===== src/rtl/cpu_prog_sequencer_if.sv =====
// cpu_prog_sequencer_if
//   Bundles the host load/start port and the cpu-facing outputs of the
//   program sequencer.
//   Parameter: ADDR_W - program store address width.
//   Host -> sequencer : load_en, load_addr, load_data, start
//   Sequencer -> host : busy, done, overflow, pc
//   Sequencer -> cpu  : cpu_reset, cpu_in
//
// Handshake: there is no valid/ready pair. load_en and start are single-cycle
// level requests sampled on the rising edge. The sequencer acts on them only
// while busy is low (IDLE/DONE) and silently drops them while busy is high,
// so a host must see busy==0 before relying on a request taking effect.
interface cpu_prog_sequencer_if #(
  parameter int ADDR_W = 4
);
  logic              load_en;
  logic [ADDR_W-1:0] load_addr;
  logic [7:0]        load_data;
  logic              start;
  logic              busy;
  logic              done;
  logic              overflow;
  logic [ADDR_W-1:0] pc;
  logic              cpu_reset;
  logic [7:0]        cpu_in;

  modport master (
    output load_en, load_addr, load_data, start,
    input  busy, done, overflow, pc, cpu_reset, cpu_in
  );

  modport slave (
    input  load_en, load_addr, load_data, start,
    output busy, done, overflow, pc, cpu_reset, cpu_in
  );
endinterface


===== src/rtl/cpu_prog_sequencer.sv =====
// cpu_prog_sequencer
//   Instruction sequencer for the 8-bit cpu. Holds a loadable program store
//   of 2**ADDR_W bytes. On start it pulses cpu_reset for one cycle and then
//   streams one byte per clock into the cpu: opcodes, operand bytes and
//   BUBBLE filler after two-cycle ops. A halt opcode (upper nibble F) or
//   running off the end of the store finishes the run.
//
// Ports
//   i_clk    - rising-edge clock
//   i_reset  - synchronous active-high reset (program store is kept)
//   s_if     - slave modport: load_en/load_addr/load_data/start in,
//              busy/done/overflow/pc/cpu_reset/cpu_in out (all registered)
//   o_state  - debug view of the FSM state encoding
//
// Build option
//   SEQ_LOOP_EN : when defined, halt restarts the program at pc=0 and the
//                 program counter wraps modulo the store depth; done and
//                 overflow are never set and only reset stops execution.
module cpu_prog_sequencer #(
  parameter int          ADDR_W = 4,
  parameter logic [7:0]  BUBBLE = 8'hF0
) (
  input  logic                  i_clk,
  input  logic                  i_reset,
  cpu_prog_sequencer_if.slave   s_if,
  output logic [2:0]            o_state
);

  localparam int DEPTH = 1 << ADDR_W;

  typedef enum logic [2:0] {
    S_IDLE = 3'd0,
    S_CLR  = 3'd1,
    S_OPC  = 3'd2,
    S_OPR  = 3'd3,
    S_BUB  = 3'd4,
    S_DONE = 3'd5
  } state_t;

  state_t            r_state;
  logic [7:0]        r_prog [DEPTH];
  // One extra bit above the address: set once the pc has stepped past the
  // last word, which is how a missing halt is detected.
  logic [ADDR_W:0]   r_pc;
  logic              r_busy;
  logic              r_done;
  logic              r_overflow;
  logic              r_cpu_reset;
  logic [7:0]        r_cpu_in;

  logic [ADDR_W-1:0] w_pc_lo;
  logic [ADDR_W-1:0] w_pc_lo_inc;
  logic [ADDR_W:0]   w_pc_inc;
  logic [7:0]        w_word;
  logic              w_past_end;

  assign w_pc_lo     = r_pc[ADDR_W-1:0];
  assign w_pc_lo_inc = w_pc_lo + ADDR_W'(1);
  assign w_word      = r_prog[w_pc_lo];
  assign w_past_end  = r_pc[ADDR_W];

`ifdef SEQ_LOOP_EN
  // Plain modulo-DEPTH counting: the past-end bit never gets set.
  assign w_pc_inc = {1'b0, w_pc_lo_inc};
`else
  assign w_pc_inc = r_pc + (ADDR_W+1)'(1);
`endif

  // Program store write port. Writes land on the same edge that samples a
  // start, so a word written together with start is fetched one edge later.
  always_ff @(posedge i_clk) begin
    if (s_if.load_en && !r_busy) begin
      r_prog[s_if.load_addr] <= s_if.load_data;
    end
  end

  always_ff @(posedge i_clk) begin
    if (i_reset) begin
      r_state     <= S_IDLE;
      r_pc        <= '0;
      r_busy      <= 1'b0;
      r_done      <= 1'b0;
      r_overflow  <= 1'b0;
      r_cpu_reset <= 1'b0;
      r_cpu_in    <= BUBBLE;
    end else begin
      r_cpu_reset <= 1'b0;
      case (r_state)
        S_IDLE, S_DONE: begin
          r_cpu_in <= BUBBLE;
          if (s_if.start) begin
            r_state     <= S_CLR;
            r_pc        <= '0;
            r_busy      <= 1'b1;
            r_done      <= 1'b0;
            r_overflow  <= 1'b0;
            r_cpu_reset <= 1'b1;
          end
        end

        // The cpu_reset cycle already performs the first fetch so prog[0]
        // reaches the cpu on the edge right after the reset pulse.
        S_CLR, S_OPC: begin
          if (w_past_end) begin
            r_cpu_in   <= BUBBLE;
            r_overflow <= 1'b1;
            r_done     <= 1'b1;
            r_busy     <= 1'b0;
            r_state    <= S_DONE;
          end else begin
            case (w_word[7:4])
              4'h6, 4'h7, 4'h8: begin
                r_cpu_in <= w_word;
                r_pc     <= w_pc_inc;
                r_state  <= S_OPR;
              end
              4'hA, 4'hC: begin
                r_cpu_in <= w_word;
                r_pc     <= w_pc_inc;
                r_state  <= S_BUB;
              end
              4'hF: begin
                r_cpu_in <= BUBBLE;
`ifdef SEQ_LOOP_EN
                r_pc     <= '0;
                r_state  <= S_OPC;
`else
                r_done   <= 1'b1;
                r_busy   <= 1'b0;
                r_state  <= S_DONE;
`endif
              end
              default: begin
                r_cpu_in <= w_word;
                r_pc     <= w_pc_inc;
                r_state  <= S_OPC;
              end
            endcase
          end
        end

        // Operand bytes are passed through verbatim, never decoded.
        S_OPR: begin
          if (w_past_end) begin
            r_cpu_in   <= BUBBLE;
            r_overflow <= 1'b1;
            r_done     <= 1'b1;
            r_busy     <= 1'b0;
            r_state    <= S_DONE;
          end else begin
            r_cpu_in <= w_word;
            r_pc     <= w_pc_inc;
            r_state  <= S_OPC;
          end
        end

        S_BUB: begin
          r_cpu_in <= BUBBLE;
          r_state  <= S_OPC;
        end

        default: begin
          r_cpu_in <= BUBBLE;
          r_busy   <= 1'b0;
          r_state  <= S_IDLE;
        end
      endcase
    end
  end

  assign s_if.busy      = r_busy;
  assign s_if.done      = r_done;
  assign s_if.overflow  = r_overflow;
  assign s_if.pc        = w_pc_lo;
  assign s_if.cpu_reset = r_cpu_reset;
  assign s_if.cpu_in    = r_cpu_in;
  assign o_state        = r_state;

endmodule

===== src/flat_wrapper.sv =====
// flat-port wrapper written by rule: the top's interface ports become plain ports
module cpu_prog_sequencer_flat 
#(
  parameter int          ADDR_W = 4,
  parameter logic [7:0]  BUBBLE = 8'hF0
)
  (i_clk, i_reset, o_state, s_if_load_en, s_if_load_addr, s_if_load_data, s_if_start, s_if_busy, s_if_done, s_if_overflow, s_if_pc, s_if_cpu_reset, s_if_cpu_in);
  cpu_prog_sequencer_if #(.ADDR_W(ADDR_W)) s_if_i ();
  input  logic i_clk;
  input  logic i_reset;
  output logic [2:0] o_state;
  input wire logic [$bits(s_if_i.load_en)-1:0] s_if_load_en;
  input wire logic [$bits(s_if_i.load_addr)-1:0] s_if_load_addr;
  input wire logic [$bits(s_if_i.load_data)-1:0] s_if_load_data;
  input wire logic [$bits(s_if_i.start)-1:0] s_if_start;
  output wire logic [$bits(s_if_i.busy)-1:0] s_if_busy;
  output wire logic [$bits(s_if_i.done)-1:0] s_if_done;
  output wire logic [$bits(s_if_i.overflow)-1:0] s_if_overflow;
  output wire logic [$bits(s_if_i.pc)-1:0] s_if_pc;
  output wire logic [$bits(s_if_i.cpu_reset)-1:0] s_if_cpu_reset;
  output wire logic [$bits(s_if_i.cpu_in)-1:0] s_if_cpu_in;
  assign s_if_i.load_en = s_if_load_en;
  assign s_if_i.load_addr = s_if_load_addr;
  assign s_if_i.load_data = s_if_load_data;
  assign s_if_i.start = s_if_start;
  assign s_if_busy = s_if_i.busy;
  assign s_if_done = s_if_i.done;
  assign s_if_overflow = s_if_i.overflow;
  assign s_if_pc = s_if_i.pc;
  assign s_if_cpu_reset = s_if_i.cpu_reset;
  assign s_if_cpu_in = s_if_i.cpu_in;
  cpu_prog_sequencer #(.ADDR_W(ADDR_W), .BUBBLE(BUBBLE)) u_core (.i_clk(i_clk), .i_reset(i_reset), .s_if(s_if_i), .o_state(o_state));
endmodule

===== config.mk =====
export PLATFORM = asap7
export DESIGN_NAME = cpu_prog_sequencer_flat
export DESIGN_NICKNAME = d
export VERILOG_FILES = /design/src/rtl/cpu_prog_sequencer_if.sv /design/src/rtl/cpu_prog_sequencer.sv /design/src/flat_wrapper.sv
export SDC_FILE = /design/constraint.sdc
export NUM_CORES = 1
export LEC_CHECK = 0
export BUFFER_PORTS_ARGS = -buffer_cell BUFx2_ASAP7_75t_R
export CAP_MARGIN = 20
export CELL_PAD_IN_SITES_DETAIL_PLACEMENT = 0
export CELL_PAD_IN_SITES_GLOBAL_PLACEMENT = 1
export CORE_MARGIN = 1
export CORE_UTILIZATION = 44
export CORNER = BC
export CTS_CLUSTER_SIZE = 30
export DETAILED_ROUTE_END_ITERATION = 10
export HOLD_SLACK_MARGIN = 3.0
export PLACE_DENSITY_LB_ADDON = 0.1
export SETUP_SLACK_MARGIN = 10.0
export SYNTH_ARGS = -nofsm -noshare
export SYNTH_HDL_FRONTEND = slang
export SYNTH_SLANG_ARGS = --single-unit

===== constraint.sdc =====
# times in ps, capacitances in fF
create_clock -name i_clk -period 260 [get_ports i_clk]
set_clock_uncertainty 5 [all_clocks]
set_input_delay 26 -clock i_clk [delete_from_list [all_inputs] [get_ports i_clk]]
set_output_delay 26 -clock i_clk [all_outputs]
set_load 1 [all_outputs]

===== asap7_excerpts/config.mk =====
# From asap7/config.mk (excerpt)
# The design's config.mk overrides what is set with ?=.
export DONT_USE_CELLS          = *x1p*_ASAP7* *xp*_ASAP7*
export DONT_USE_CELLS          += SDF* ICG*
export MIN_ROUTING_LAYER       ?= M2
export MIN_CLK_ROUTING_LAYER   ?= M4
export MAX_ROUTING_LAYER       ?= M7

===== asap7_excerpts/tech.lef =====
# From asap7/lef/asap7_tech_1x_201209.lef (excerpt)
LAYER M2
  TYPE ROUTING ;
  DIRECTION HORIZONTAL ;
  WIDTH 0.018 ;
  PITCH 0.045 0.036 ;
END M2
LAYER M3
  TYPE ROUTING ;
  DIRECTION VERTICAL ;
  PITCH 0.036 ;
  WIDTH 0.018 ;
END M3
LAYER M4
  TYPE ROUTING ;
  DIRECTION HORIZONTAL ;
  PITCH 0.048 ;
  WIDTH 0.024 ;
END M4
LAYER M5
  TYPE ROUTING ;
  DIRECTION VERTICAL ;
  PITCH 0.048 ;
  WIDTH 0.024 ;
END M5
LAYER M6
  TYPE ROUTING ;
  DIRECTION HORIZONTAL ;
  PITCH 0.064 ;
  WIDTH 0.032 ;
END M6
LAYER M7
  TYPE ROUTING ;
  DIRECTION VERTICAL ;
  PITCH 0.064 ;
  WIDTH 0.032 ;
  TYPE ROUTING ;
  DIRECTION VERTICAL ;
END M7
# From asap7/lef/asap7sc7p5t_28_R_1x_220121a.lef (excerpt)
SITE asap7sc7p5t
  CLASS CORE ;
  SIZE 0.054 BY 0.270 ;
END asap7sc7p5t

===== asap7_excerpts/setRC.tcl =====
# From asap7/setRC.tcl (excerpt)
# Resistance in kohm and capacitance in fF, per um of wire. Final timing uses extracted values instead.
set_layer_rc -layer M2 -resistance 4.62311E-02 -capacitance 1.84542E-01
set_layer_rc -layer M3 -resistance 3.63251E-02 -capacitance 1.53955E-01
set_layer_rc -layer M4 -resistance 2.03083E-02 -capacitance 1.89434E-01
set_layer_rc -layer M5 -resistance 1.93005E-02 -capacitance 1.71593E-01
set_layer_rc -layer M6 -resistance 1.18619E-02 -capacitance 1.76146E-01
set_layer_rc -layer M7 -resistance 1.25311E-02 -capacitance 1.47030E-01
set_wire_rc -signal -resistance 3.23151E-02 -capacitance 1.73323E-01
set_wire_rc -clock -resistance 5.13971E-02 -capacitance 1.44549E-01

===== asap7_excerpts/cells.lib =====
/* Parts of the Liberty data used for synthesis and timing (excerpt, values as in the source).
   Cells: for some kinds of gate, the type with the most total area after synthesis of run 1. It
   also covers part of the worst setup path after layout of run 1. Delay tables are given for some
   arcs of that path, cut to the rows and columns near its slews and loads. Of an arc's conditions,
   only those that set its delay on the path are kept. All files have the units and conditions of
   the first. Everything else is left out. */
/* asap7/lib/NLDM/asap7sc7p5t_AO_RVT_FF_nldm_211120.lib.gz */
library (asap7sc7p5t_AO_RVT_FF_nldm_211120) {
  delay_model : table_lookup;
  capacitive_load_unit (1,ff);
  leakage_power_unit : "1pW";
  time_unit : "1ps";
  voltage_unit : "1V";
  nom_temperature : 0;
  nom_voltage : 0.77;
  operating_conditions (PVT_0P77V_0C) {
    process : 1;
    temperature : 0;
    voltage : 0.77;
  }
  cell (AO21x1_ASAP7_75t_R) {
    area : 0.08748;
    leakage_power () {
      value : 82.0151;
    }
    pin (Y) {
      direction : output;
      function : "(A1 * A2) + (B)";
    }
    pin (A1) {
      direction : input;
      capacitance : 0.620008;
    }
    pin (A2) {
      direction : input;
      capacitance : 0.634173;
    }
    pin (B) {
      direction : input;
      capacitance : 0.634463;
    }
  }
}
/* asap7/lib/NLDM/asap7sc7p5t_INVBUF_RVT_FF_nldm_220122.lib.gz */
library (asap7sc7p5t_INVBUF_RVT_FF_nldm_211120) {
  lu_table_template (delay_template_7x7_x1) {
    variable_1 : input_net_transition;
    variable_2 : total_output_net_capacitance;
  }
  cell (BUFx12f_ASAP7_75t_R) {
    area : 0.26244;
    pin (Y) {
      direction : output;
      function : "A";
      timing () {
        related_pin : "A";
        timing_sense : positive_unate;
        timing_type : combinational;
        cell_rise (delay_template_7x7_x1) {
          index_1 ("10, 20");
          index_2 ("5.76, 11.52");
          values ( \
            "13.2901, 15.1454", \
            "15.7783, 17.655" \
          );
        }
      }
    }
    pin (A) {
      direction : input;
      capacitance : 2.60175;
    }
  }
}
/* asap7/lib/NLDM/asap7sc7p5t_OA_RVT_FF_nldm_211120.lib.gz */
library (asap7sc7p5t_OA_RVT_FF_nldm_211120) {
  lu_table_template (delay_template_7x7_x1) {
    variable_1 : input_net_transition;
    variable_2 : total_output_net_capacitance;
  }
  cell (OA211x2_ASAP7_75t_R) {
    area : 0.11664;
    leakage_power () {
      value : 109.87;
    }
    pin (Y) {
      direction : output;
      function : "(A1 * B * C) + (A2 * B * C)";
      timing () {
        related_pin : "B";
        timing_sense : positive_unate;
        timing_type : combinational;
        when : "(A1 * A2 * C)";
        cell_fall (delay_template_7x7_x1) {
          index_1 ("5, 10");
          index_2 ("1.44, 2.88, 5.76");
          values ( \
            "25.5709, 28.4498, 33.0229", \
            "27.1545, 30.0301, 34.6137" \
          );
        }
      }
    }
    pin (A1) {
      direction : input;
      capacitance : 0.541166;
    }
    pin (A2) {
      direction : input;
      capacitance : 0.570419;
    }
    pin (B) {
      direction : input;
      capacitance : 0.437017;
    }
    pin (C) {
      direction : input;
      capacitance : 0.447261;
    }
  }
}
/* asap7/lib/NLDM/asap7sc7p5t_SIMPLE_RVT_FF_nldm_211120.lib.gz */
library (asap7sc7p5t_SIMPLE_RVT_FF_nldm_250407) {
  lu_table_template (delay_template_7x7) {
    variable_1 : input_net_transition;
    variable_2 : total_output_net_capacitance;
  }
  cell (NAND2x1_ASAP7_75t_R) {
    area : 0.08748;
    cell_leakage_power : 73.0228;
    leakage_power () {
      value : 73.0228;
    }
    pin (Y) {
      direction : output;
      function : "(!A) + (!B)";
      timing () {
        related_pin : "B";
        timing_sense : negative_unate;
        timing_type : combinational;
        cell_fall (delay_template_7x7) {
          index_1 ("5, 10");
          index_2 ("0.72, 1.44");
          values ( \
            "5.07962, 6.60964", \
            "6.2146, 8.04685" \
          );
        }
      }
    }
    pin (A) {
      direction : input;
      capacitance : 1.07898;
    }
    pin (B) {
      direction : input;
      capacitance : 1.08055;
    }
  }
  cell (OR3x2_ASAP7_75t_R) {
    area : 0.10206;
    pin (Y) {
      direction : output;
      function : "(A) + (B) + (C)";
      timing () {
        related_pin : "B";
        timing_sense : positive_unate;
        timing_type : combinational;
        cell_rise (delay_template_7x7) {
          index_1 ("10, 20, 40");
          index_2 ("1.44, 2.88");
          values ( \
            "13.5939, 15.8277", \
            "16.2058, 18.453", \
            "19.6986, 21.9849" \
          );
        }
      }
    }
    pin (A) {
      direction : input;
      capacitance : 0.654571;
    }
    pin (B) {
      direction : input;
      capacitance : 0.613134;
    }
    pin (C) {
      direction : input;
      capacitance : 0.643408;
    }
  }
}
/* asap7/lib/NLDM/asap7sc7p5t_SEQ_RVT_FF_nldm_220123.lib */
library (asap7sc7p5t_SEQ_RVT_FF_nldm_220123) {
  lu_table_template (delay_template_7x7) {
    variable_1 : input_net_transition;
    variable_2 : total_output_net_capacitance;
  }
  cell (DFFHQNx1_ASAP7_75t_R) {
    area : 0.2916;
    leakage_power () {
      value : 150.698;
    }
    pin (QN) {
      direction : output;
      function : "IQN";
    }
    pin (CLK) {
      direction : input;
      capacitance : 0.52201;
    }
    pin (D) {
      direction : input;
      capacitance : 0.62135;
    }
    ff (IQN,IQNN) {
      clocked_on : "CLK";
      next_state : "!D";
    }
  }
  cell (DFFHQNx2_ASAP7_75t_R) {
    area : 0.30618;
    pin (QN) {
      direction : output;
      function : "IQN";
      timing () {
        related_pin : "CLK";
        timing_sense : non_unate;
        timing_type : rising_edge;
        cell_rise (delay_template_7x7) {
          index_1 ("10, 20");
          index_2 ("1.44, 2.88, 5.76");
          values ( \
            "40.9389, 44.7913, 50.9558", \
            "43.5267, 47.3786, 53.5183" \
          );
        }
      }
    }
    pin (CLK) {
      direction : input;
      capacitance : 0.521959;
    }
    pin (D) {
      direction : input;
      capacitance : 0.621553;
    }
    ff (IQN,IQNN) {
      clocked_on : "CLK";
      next_state : "!D";
    }
  }
}

# == Word level (Yosys, flattened, before mapping) ==
# Memories as Yosys holds them, arrays and structs flattened. A register that Yosys moved wholly into a read port is not among the register bits.
# Index checks and enable logic that the tools add are counted.
# totals
n_memories,1
mem_bits_ro,0
mem_bits_rw,128
word_cells,76
regBits,20
input_bits,16
latchBits,0
# memory_table
memory,words,word_bits,read_ports,rd_clocked_by_memory_dff,wr,line_no,source
u_core.r_prog,16,8,1,1,1,cpu_prog_sequencer.sv:41,logic [7:0] r_prog [DEPTH];
# classes
n_shift,0
bitwise,2
n_mul,0
add_sub_neg,1
muxes,30
n_reduce_logical,16
eq_ne,18
div,0
magnitude_cmp,0
# op_table
operator,n
8-bit two-way mux,3
5-bit two-way mux,4
"4-bit == test, second input constant",4
8-bit one-hot mux with 2 select lines,1
5-bit one-hot mux with 3 select lines,1
3-bit one-hot mux with 4 select lines,1
1-bit two-way mux,11
3-bit two-way mux,3
3-bit one-hot mux with 3 select lines,1
"4-bit by 3-bit == test with 1-bit output, second input constant",2
4-bit two-way mux,2
"2-bit inequality test, second input constant",4
4-bit AND reduction,2
2-bit OR reduction,4
"3-bit by 2-bit == test with 1-bit output, second input constant",2
"3-bit == test, second input constant",2
3-bit OR reduction,2
"5-bit by 1-bit adder with 5-bit output, second input constant",1
5-bit AND reduction,1
"2-bit by 1-bit inequality test with 1-bit output, second input constant",2
1-bit one-hot mux with 4 select lines,1
"3-bit by 1-bit == test with 1-bit output, second input constant",1
3-bit zero test,1
"3-bit by 1-bit inequality test with 1-bit output, second input constant",1
other kinds (9),10

# == Longest topological paths before layout ==
# Gate-level depths: netlist of run 1.
# logic_depth
word_depth,6
ltp_mapped,10

# == Worst setup path after synthesis of run 1 ==
# Ideal clock, no wire load.
# synth_timing
kind,register to register
from,register with a tool-made name
to,register with a tool-made name
t_arrival_ps,251.6
setup_ps,15.1
path_buffers,1
stages_incl_launch_ff,10
slack_ps,-11.7
cell_sequence,DFFHQNx1 -> INVx1 -> BUFx4f -> OA211x2 -> OA33x2 -> AND2x4 -> AND5x2 -> OAI21x1 -> AND3x1 -> OA21x2

# == Cells and area after synthesis of run 1, for the excerpt's cell types ==
# synth_cell_usage
cell,n,total_area_um2
DFFHQNx1,152,44.323
NAND2x1,129,11.285
OA211x2,71,8.281
AO21x1,90,7.873
BUFx12f,1,0.262
OR3x2,2,0.204
types not in the excerpt (23),408,33.242
total,853,105.472

# == Slew, load and delay along the final worst setup path of run 1 ==
# Extracted parasitics: loads include the wires, and delays are computed at the effective capacitance, not at the whole load.
# layout_launch
kind,register to register
launch_clk_at_ps,62.0
# layout_arcs
cell,pins,edge_in_out,input_wire_delay_ps,in_slew_ps,output_load_fF,cell_delay_ps,out_arrival_ps
DFFHQNx2,CLK->QN,rise->rise,0.0,12.8,2.22,43.7,105.7
BUFx6f,A->Y,rise->rise,0.2,17.8,13.52,19.7,125.5
BUFx12f,A->Y,rise->rise,1.7,18.7,6.98,15.4,142.6
BUFx6f,A->Y,rise->rise,1.8,9.9,2.60,12.5,156.9
NAND2x1,B->Y,rise->fall,0.3,6.0,0.52,4.9,162.0
OA211x2,B->Y,fall->fall,0.0,7.3,0.76,24.9,187.0
OA33x2,A2->Y,fall->fall,0.1,9.5,3.14,33.2,220.3
AND5x2,C->Y,fall->fall,0.9,17.5,4.45,26.3,247.5
OAI21x1,A2->Y,fall->rise,0.9,16.4,6.28,24.2,272.6
AND4x1,D->Y,rise->rise,0.7,44.7,1.50,28.0,301.3
OR3x2,B->Y,rise->rise,0.1,16.0,1.56,15.2,316.6
# layout_capture
t_arrival_ps,316.9
t_required_ps,311.2
slack_ps,-5.7

==> results.json, run 1 <==
{
  "cp_max_fo": 7,
  "wire_per_inst_um": 2.12,
  "synth_nets": 869,
  "seq_area_frac_synth_pct": 42.0,
  "worst_slew_pin_slew_ps": 116,
  "power_density_mw_per_mm2": 36900,
  "violations": "setup timing",
  "finalCriticalPeriod_ps": 266,
  "pwr-share-comb_pct": 38.6,
  "cts_buffers": 17,
  "cp_common_cell": "BUFx6f",
  "crit_type": "flop to flop",
  "final_cell_mix": "150 x DFFHQNx1, 125 x NAND2x1, 99 x INVx1, 90 x AO21x1, 77 x OA21x2",
  "die_y_um": 17.5,
  "firstDrtPassIters": 4,
  "fmax_mhz": 3760,
  "hold_viol": 0,
  "avgSynthCellArea_um2": 0.124,
  "io_buffer_count": 34,
  "grt_usage_pct": 8.95,
  "cp_slowest_stage_delay_ps": 44,
  "pwr-share-clk_pct": 22.4,
  "power_frac_seq_pct": 38.9,
  "synth_area_leaders": "DFFHQNx1 42%, NAND2x1 11%, OA211x2 7.9%",
  "place_area_um2": 109,
  "fin_nets": 920,
  "route.m4.wl_um": 120,
  "antenna_cells": 0,
  "htree_levels": 4,
  "drive_above_1_share_pct": 34.5,
  "m3WireLength_um": 1080,
  "ys_ff_latch": 152,
  "total_power_uw": 4410,
  "core_um2": 238,
  "slowest_stage": "DFFHQNx2",
  "cts_tree": "done",
  "vias": 7281,
  "synth.distinct_cells": 29,
  "design_area_um2": 120,
  "grt_pass1_wl_um": 3460,
  "rows": 57,
  "end_kind": "flop",
  "area_delta_synth_final_pct": 13.5,
  "synthCells": 853,
  "gr-total-overflow": 0,
  "clock_path_buffers": 2,
  "die_x_um": 17.5,
  "sw_frac_of_total_pct": 30.7,
  "status": "complete, but fails checks",
  "final_common_cell": "DFFHQNx1",
  "peakVddDrop_uv": 9850,
  "yosys.area.top_type": "DFFHQNx1",
  "clkTransAtPathRegs_ps": 17,
  "cp-start-kind": "flop",
  "setup_viol": 15,
  "setup_ws_ps": -5.69,
  "internal-power_uw": 3060,
  "drt_iter0_drc": 183,
  "cts.sinks": 152,
  "finalWirelength_um": 2190,
  "cts_root_buf": "BUFx4",
  "final_cells": 1031,
  "place_ws_ps": -10.6,
  "max_slew_margin_pct": 63.8,
  "worstPathArrival_ps": 317,
  "dp_hpwl_um": 1470,
  "yosys.area.top_type_share_pct": 42.0,
  "grt_max_degree": 65,
  "maxCapViolations": 0,
  "start_util_pct": 44.4,
  "drcViolationCount": 0,
  "synth_warnings": 1,
  "syn-cell-area_um2": 105,
  "dp_cells": 965,
  "via_per_inst": 7.06,
  "cellLeakagePower_uw": 0.0783,
  "slew_violations": 0,
  "rsz0062_at_grt": "yes",
  "layout.filler_cells": 1214,
  "grt_pass1_vias": 6747,
  "routedLengthm2_um": 954,
  "worstPathRequired_ps": 311,
  "place.gp.congestion": 0.600,
  "crit_chain": "BUFx6f -> BUFx12f -> BUFx6f -> NAND2x1 -> OA211x2 -> OA33x2 -> AND5x2 -> OAI21x1 -> AND4x1 -> OR3x2",
  "hold_class": "input port to flop",
  "die-area_um2": 306,
  "insertion_delay_ps": 65,
  "ant_nets": 0,
  "pin_count": 35,
  "timing.final.crit_share_pct": 102,
  "tns_ps": -53.7,
  "power.switching_uw": 1350
}
flip-flops by register name, summed over array words and instances (netlist names), named ones only:
| name | cells |
|---|---|
| u_core.r_prog | 128 |
| u_core.s_if.cpu_in | 8 |
| u_core.r_pc | 5 |
| u_core.o_state | 3 |
| u_core.s_if.busy | 1 |
| u_core.s_if.cpu_reset | 1 |
| u_core.s_if.done | 1 |
| u_core.s_if.overflow | 1 |
what timing repair did:
| action | CTS | global route |
|---|---|---|
| endpoints found under the hold margin | 138 | 3 |
| setup buffers | 8 | 0 |
| endpoints found under the setup margin | 17 | 18 |
| hold buffers | 20 | 1 |
| resized for setup | 19 | 3 |
| pin swaps | 12 | 12 |
| cloned | 5 | 0 |
kinds of logic (layout without fill, tap and decap cells):
kind of cell | Yosys count | after routing | share of synthesized area, %
AOI/OAI and AO/OA | 255 | 255 | 25.1
and+or+nand+nor | 276 | 276 | 23.4
xor gates and xnor gates | 2 | 2 | 0.304
buffers and inverters | 168 | 232 | 9.22
DFF | 152 | 152 | 42.0
critical path: cells and delay by family, from the launching register on:
family	cells	cell delay, ps
DFF	1	44
buffers and inverters	3	48
AOI/OAI and AO/OA	3	82
and+or+nand+nor	4	74
worst paths after layout:
path | from | endpoint | slack (ps) | depth (start not counted)
setup / recovery | flop | flop | -6 | 10
hold reg to reg | u_core.s_if.done | u_core.s_if.done | 41 | 2
setup reg to reg | flop | flop | -6 | 10
hold / removal | s_if_load_data[3] | u_core.r_prog[6][3] | 3 | 3
cell usage after synthesis (all sizes together):
cell / instances
DFFHQN: 152
NAND2: 129
INV: 100
AO21: 90
OA21: 77
NOR2: 75
OA211: 71
BUF: 68
OR3: 31
AND3: 16
AND2: 13
OA33: 8
AND4: 6
AOI211: 3
OR2: 3
AOI21: 2
OAI21: 2
XOR2: 2
AND5: 1
AO221: 1
AO32: 1
NOR3: 1
OR4: 1
stage by stage:
stage                     hold WS [ps]  utilization, %
after global routing              3.19            50.4
after CTS                         3.10            50.3
after floorplan                   21.0               -
after detailed placement          41.1            46.0
final                             2.65            50.4
after global placement            40.6            46.0
final cells by class:
cell class / count / area, um^2 / share of cell area [%]
clock inverters: 10 / 1.71 / 1.42
inverters: 100 / 4.39 / 3.67
repair buffers: 100 / 9.14 / 7.64
multi-input cells: 533 / 51.8 / 43.2
well taps: 114 / 3.32 / 2.78
clock buffers: 22 / 5.03 / 4.20
flip-flops and latches: 152 / 44.4 / 37.0
layer usage:
| layer | up-vias | GRT usage, % | share of wire (%) |
|---|---|---|---|
| M7 | - | 0 | 0 |
| M6 | 0 | 0 | 0 |
| M5 | 0 | 1.81 | 1.6 |
| M4 | 48 | 2.14 | 5.5 |
| M3 | 288 | 17.9 | 49 |
| M2 | 4019 | 21.7 | 44 |
| M1 | 2926 | - | - |
power by group through the flow:
stage               clock [uW]  combinational, uW  sequential [uW]
floorplan                    0               1410             1710
global placement             0               1580             1750
detailed placement           0               1590             1750
CTS                        996               1700             1720
global route              1020               1780             1740
finish                     990               1700             1720
(Power assumes the default switching activity.)
==> run 2: changes to the inputs <==
--- a/config.mk
+++ b/config.mk
@@ -17,6 +17,7 @@
 export HOLD_SLACK_MARGIN = 3.0
 export PLACE_DENSITY_LB_ADDON = 0.1
 export SETUP_SLACK_MARGIN = 10.0
+export SKIP_LAST_GASP = 1
 export SYNTH_ARGS = -nofsm -noshare
 export SYNTH_HDL_FRONTEND = slang
 export SYNTH_SLANG_ARGS = --single-unit
==> run 2 against run 1 <==
Effect of this change: cell area decreased by 0.19%; routed wire length decreased by 0.23%; die area is the same; largest power group unchanged; register-to-register slack barely moved; highest routed layer unchanged; utilization down 0.098 points; critical path type unchanged; the flow still finishes with violations (setup timing).
==> results.json, run 2 (synthesis gave the netlist of run 1 again) <==
{
  "wire_per_inst_um": 2.12,
  "die_x_um": 17.5,
  "power.switching_uw": 1350,
  "ant_nets": 0,
  "fin_nets": 920,
  "worstPathArrival_ps": 317,
  "place_ws_ps": -10.6,
  "clock_path_buffers": 2,
  "rsz0062_at_grt": "yes",
  "area_delta_synth_final_pct": 13.3,
  "grt_pass1_vias": 6749,
  "holdPathStages": 3,
  "drt_iter0_drc": 177,
  "setup_viol": 16,
  "crit_chain": "BUFx6f -> BUFx12f -> NAND2x1 -> OA211x2 -> OA33x2 -> AND2x4 -> AND5x2 -> OAI21x1 -> AND4x1 -> OR3x2",
  "clkTransAtPathRegs_ps": 17,
  "drive_above_1_share_pct": 34.4,
  "via_per_inst": 7.10,
  "cts_tree": "done",
  "worst_slew_pin_slew_ps": 115,
  "grt_usage_pct": 8.94,
  "final_cell_mix": "150 x DFFHQNx1, 126 x NAND2x1, 99 x INVx1, 90 x AO21x1, 77 x OA21x2",
  "place.gp.congestion": 0.600,
  "power_density_mw_per_mm2": 36800,
  "cp-start-kind": "flop",
  "peakVddDrop_uv": 9780,
  "core_um2": 238,
  "cts_buffers": 17,
  "hold_viol": 0,
  "timing.final.crit_share_pct": 103,
  "max_slew_margin_pct": 64.0,
  "pwr-share-comb_pct": 38.4,
  "crit_type": "flop to flop",
  "cts.sinks": 152,
  "largest_register_ffs": 128,
  "gr-total-overflow": 0,
  "io_buffer_count": 34,
  "slew_violations": 0,
  "total_power_uw": 4400,
  "internal-power_uw": 3050,
  "grt_pass1_wl_um": 3460,
  "hold_path_startpoint": "s_if_load_data[3]",
  "status": "complete, but fails checks",
  "cellLeakagePower_uw": 0.0780,
  "worstPathRequired_ps": 310,
  "reg2reg_depth": 10,
  "violations": "setup timing",
  "dp_hpwl_um": 1470,
  "final_common_cell": "DFFHQNx1",
  "pin_count": 35,
  "antenna_cells": 0,
  "cp_max_fo": 7,
  "pwr-share-clk_pct": 22.5,
  "cp_slowest_stage_delay_ps": 44,
  "rows": 57,
  "maxCapViolations": 0,
  "setup_ws_ps": -6.85,
  "fmax_mhz": 3750,
  "grt_max_degree": 65,
  "start_util_pct": 44.4,
  "vias": 7318,
  "die-area_um2": 306,
  "drcViolationCount": 0,
  "die_y_um": 17.5,
  "cts_root_buf": "BUFx4",
  "top_register": "u_core.r_prog",
  "insertion_delay_ps": 63,
  "sw_frac_of_total_pct": 30.7,
  "htree_levels": 4,
  "slowest_stage": "DFFHQNx2",
  "finalWirelength_um": 2180,
  "power_frac_seq_pct": 39.1,
  "hold_class": "input port to flop",
  "finalCriticalPeriod_ps": 267,
  "end_kind": "flop",
  "firstDrtPassIters": 4
}
[run 2: power groups by stage]
stage,registers [uW],clock network [uW],logic (uW)
floorplan,1710,0,1410
global placement,1750,0,1580
detailed placement,1750,0,1590
CTS,1720,996,1680
global route,1740,1020,1770
finish,1720,991,1690
[run 2: worst paths after layout]
check / to / slack (ps)
setup / recovery: u_core.r_pc[1] / -7
hold / removal: u_core.r_prog[6][3] / 3
setup reg to reg: u_core.r_pc[1] / -7
hold reg to reg: u_core.s_if.done / 41
[run 2: layout make-up]
type,instances,area (um^2)
clock inverters,10,1.71
clock buffers,22,5.03
flip-flops and latches,152,44.4
well taps,114,3.32
repair buffers,100,9.03
inverters,100,4.39
fillers,1216,118
multi-input cells,533,51.7
[run 2: timing repair]
action	CTS	global route
pin swaps	11	11
hold buffers	20	1
setup endpoints to repair	17	18
setup buffers	8	0
cloned	5	0
endpoints found under the hold margin	138	3
resized for setup	14	3
[run 2: critical path: cells and delay by family (launching register included)]
family | cells | cell delay [ps]
and+or+nand+nor | 5 | 89
buffers and inverters | 2 | 37
DFF | 1 | 44
AOI/OAI and AO/OA | 3 | 80
[run 2: per-stage QoR]
stage          utilization (%)  hold slack [ps]  area [um^2]  cells  setup TNS (ps)
2_1_floorplan                -             21.0          106    853               0
3_3_place_gp              46.0             40.6          109    965           -57.0
3_5_place_dp              46.0             41.1          109    965           -98.1
4_1_cts                   50.2             3.10          119   1030           -29.0
5_1_grt                   50.3             3.19          119   1031            -151
6_report                  50.3             3.47          119   1031           -70.1
[run 2: metal layers]
layer	up-vias	track usage, %	wire [um]
M1	2926	-	-
M2	4035	21.7	950
M3	310	17.9	1070
M4	47	2.14	124
M5	0	1.81	35
M6	0	0	0
M7	-	0	0
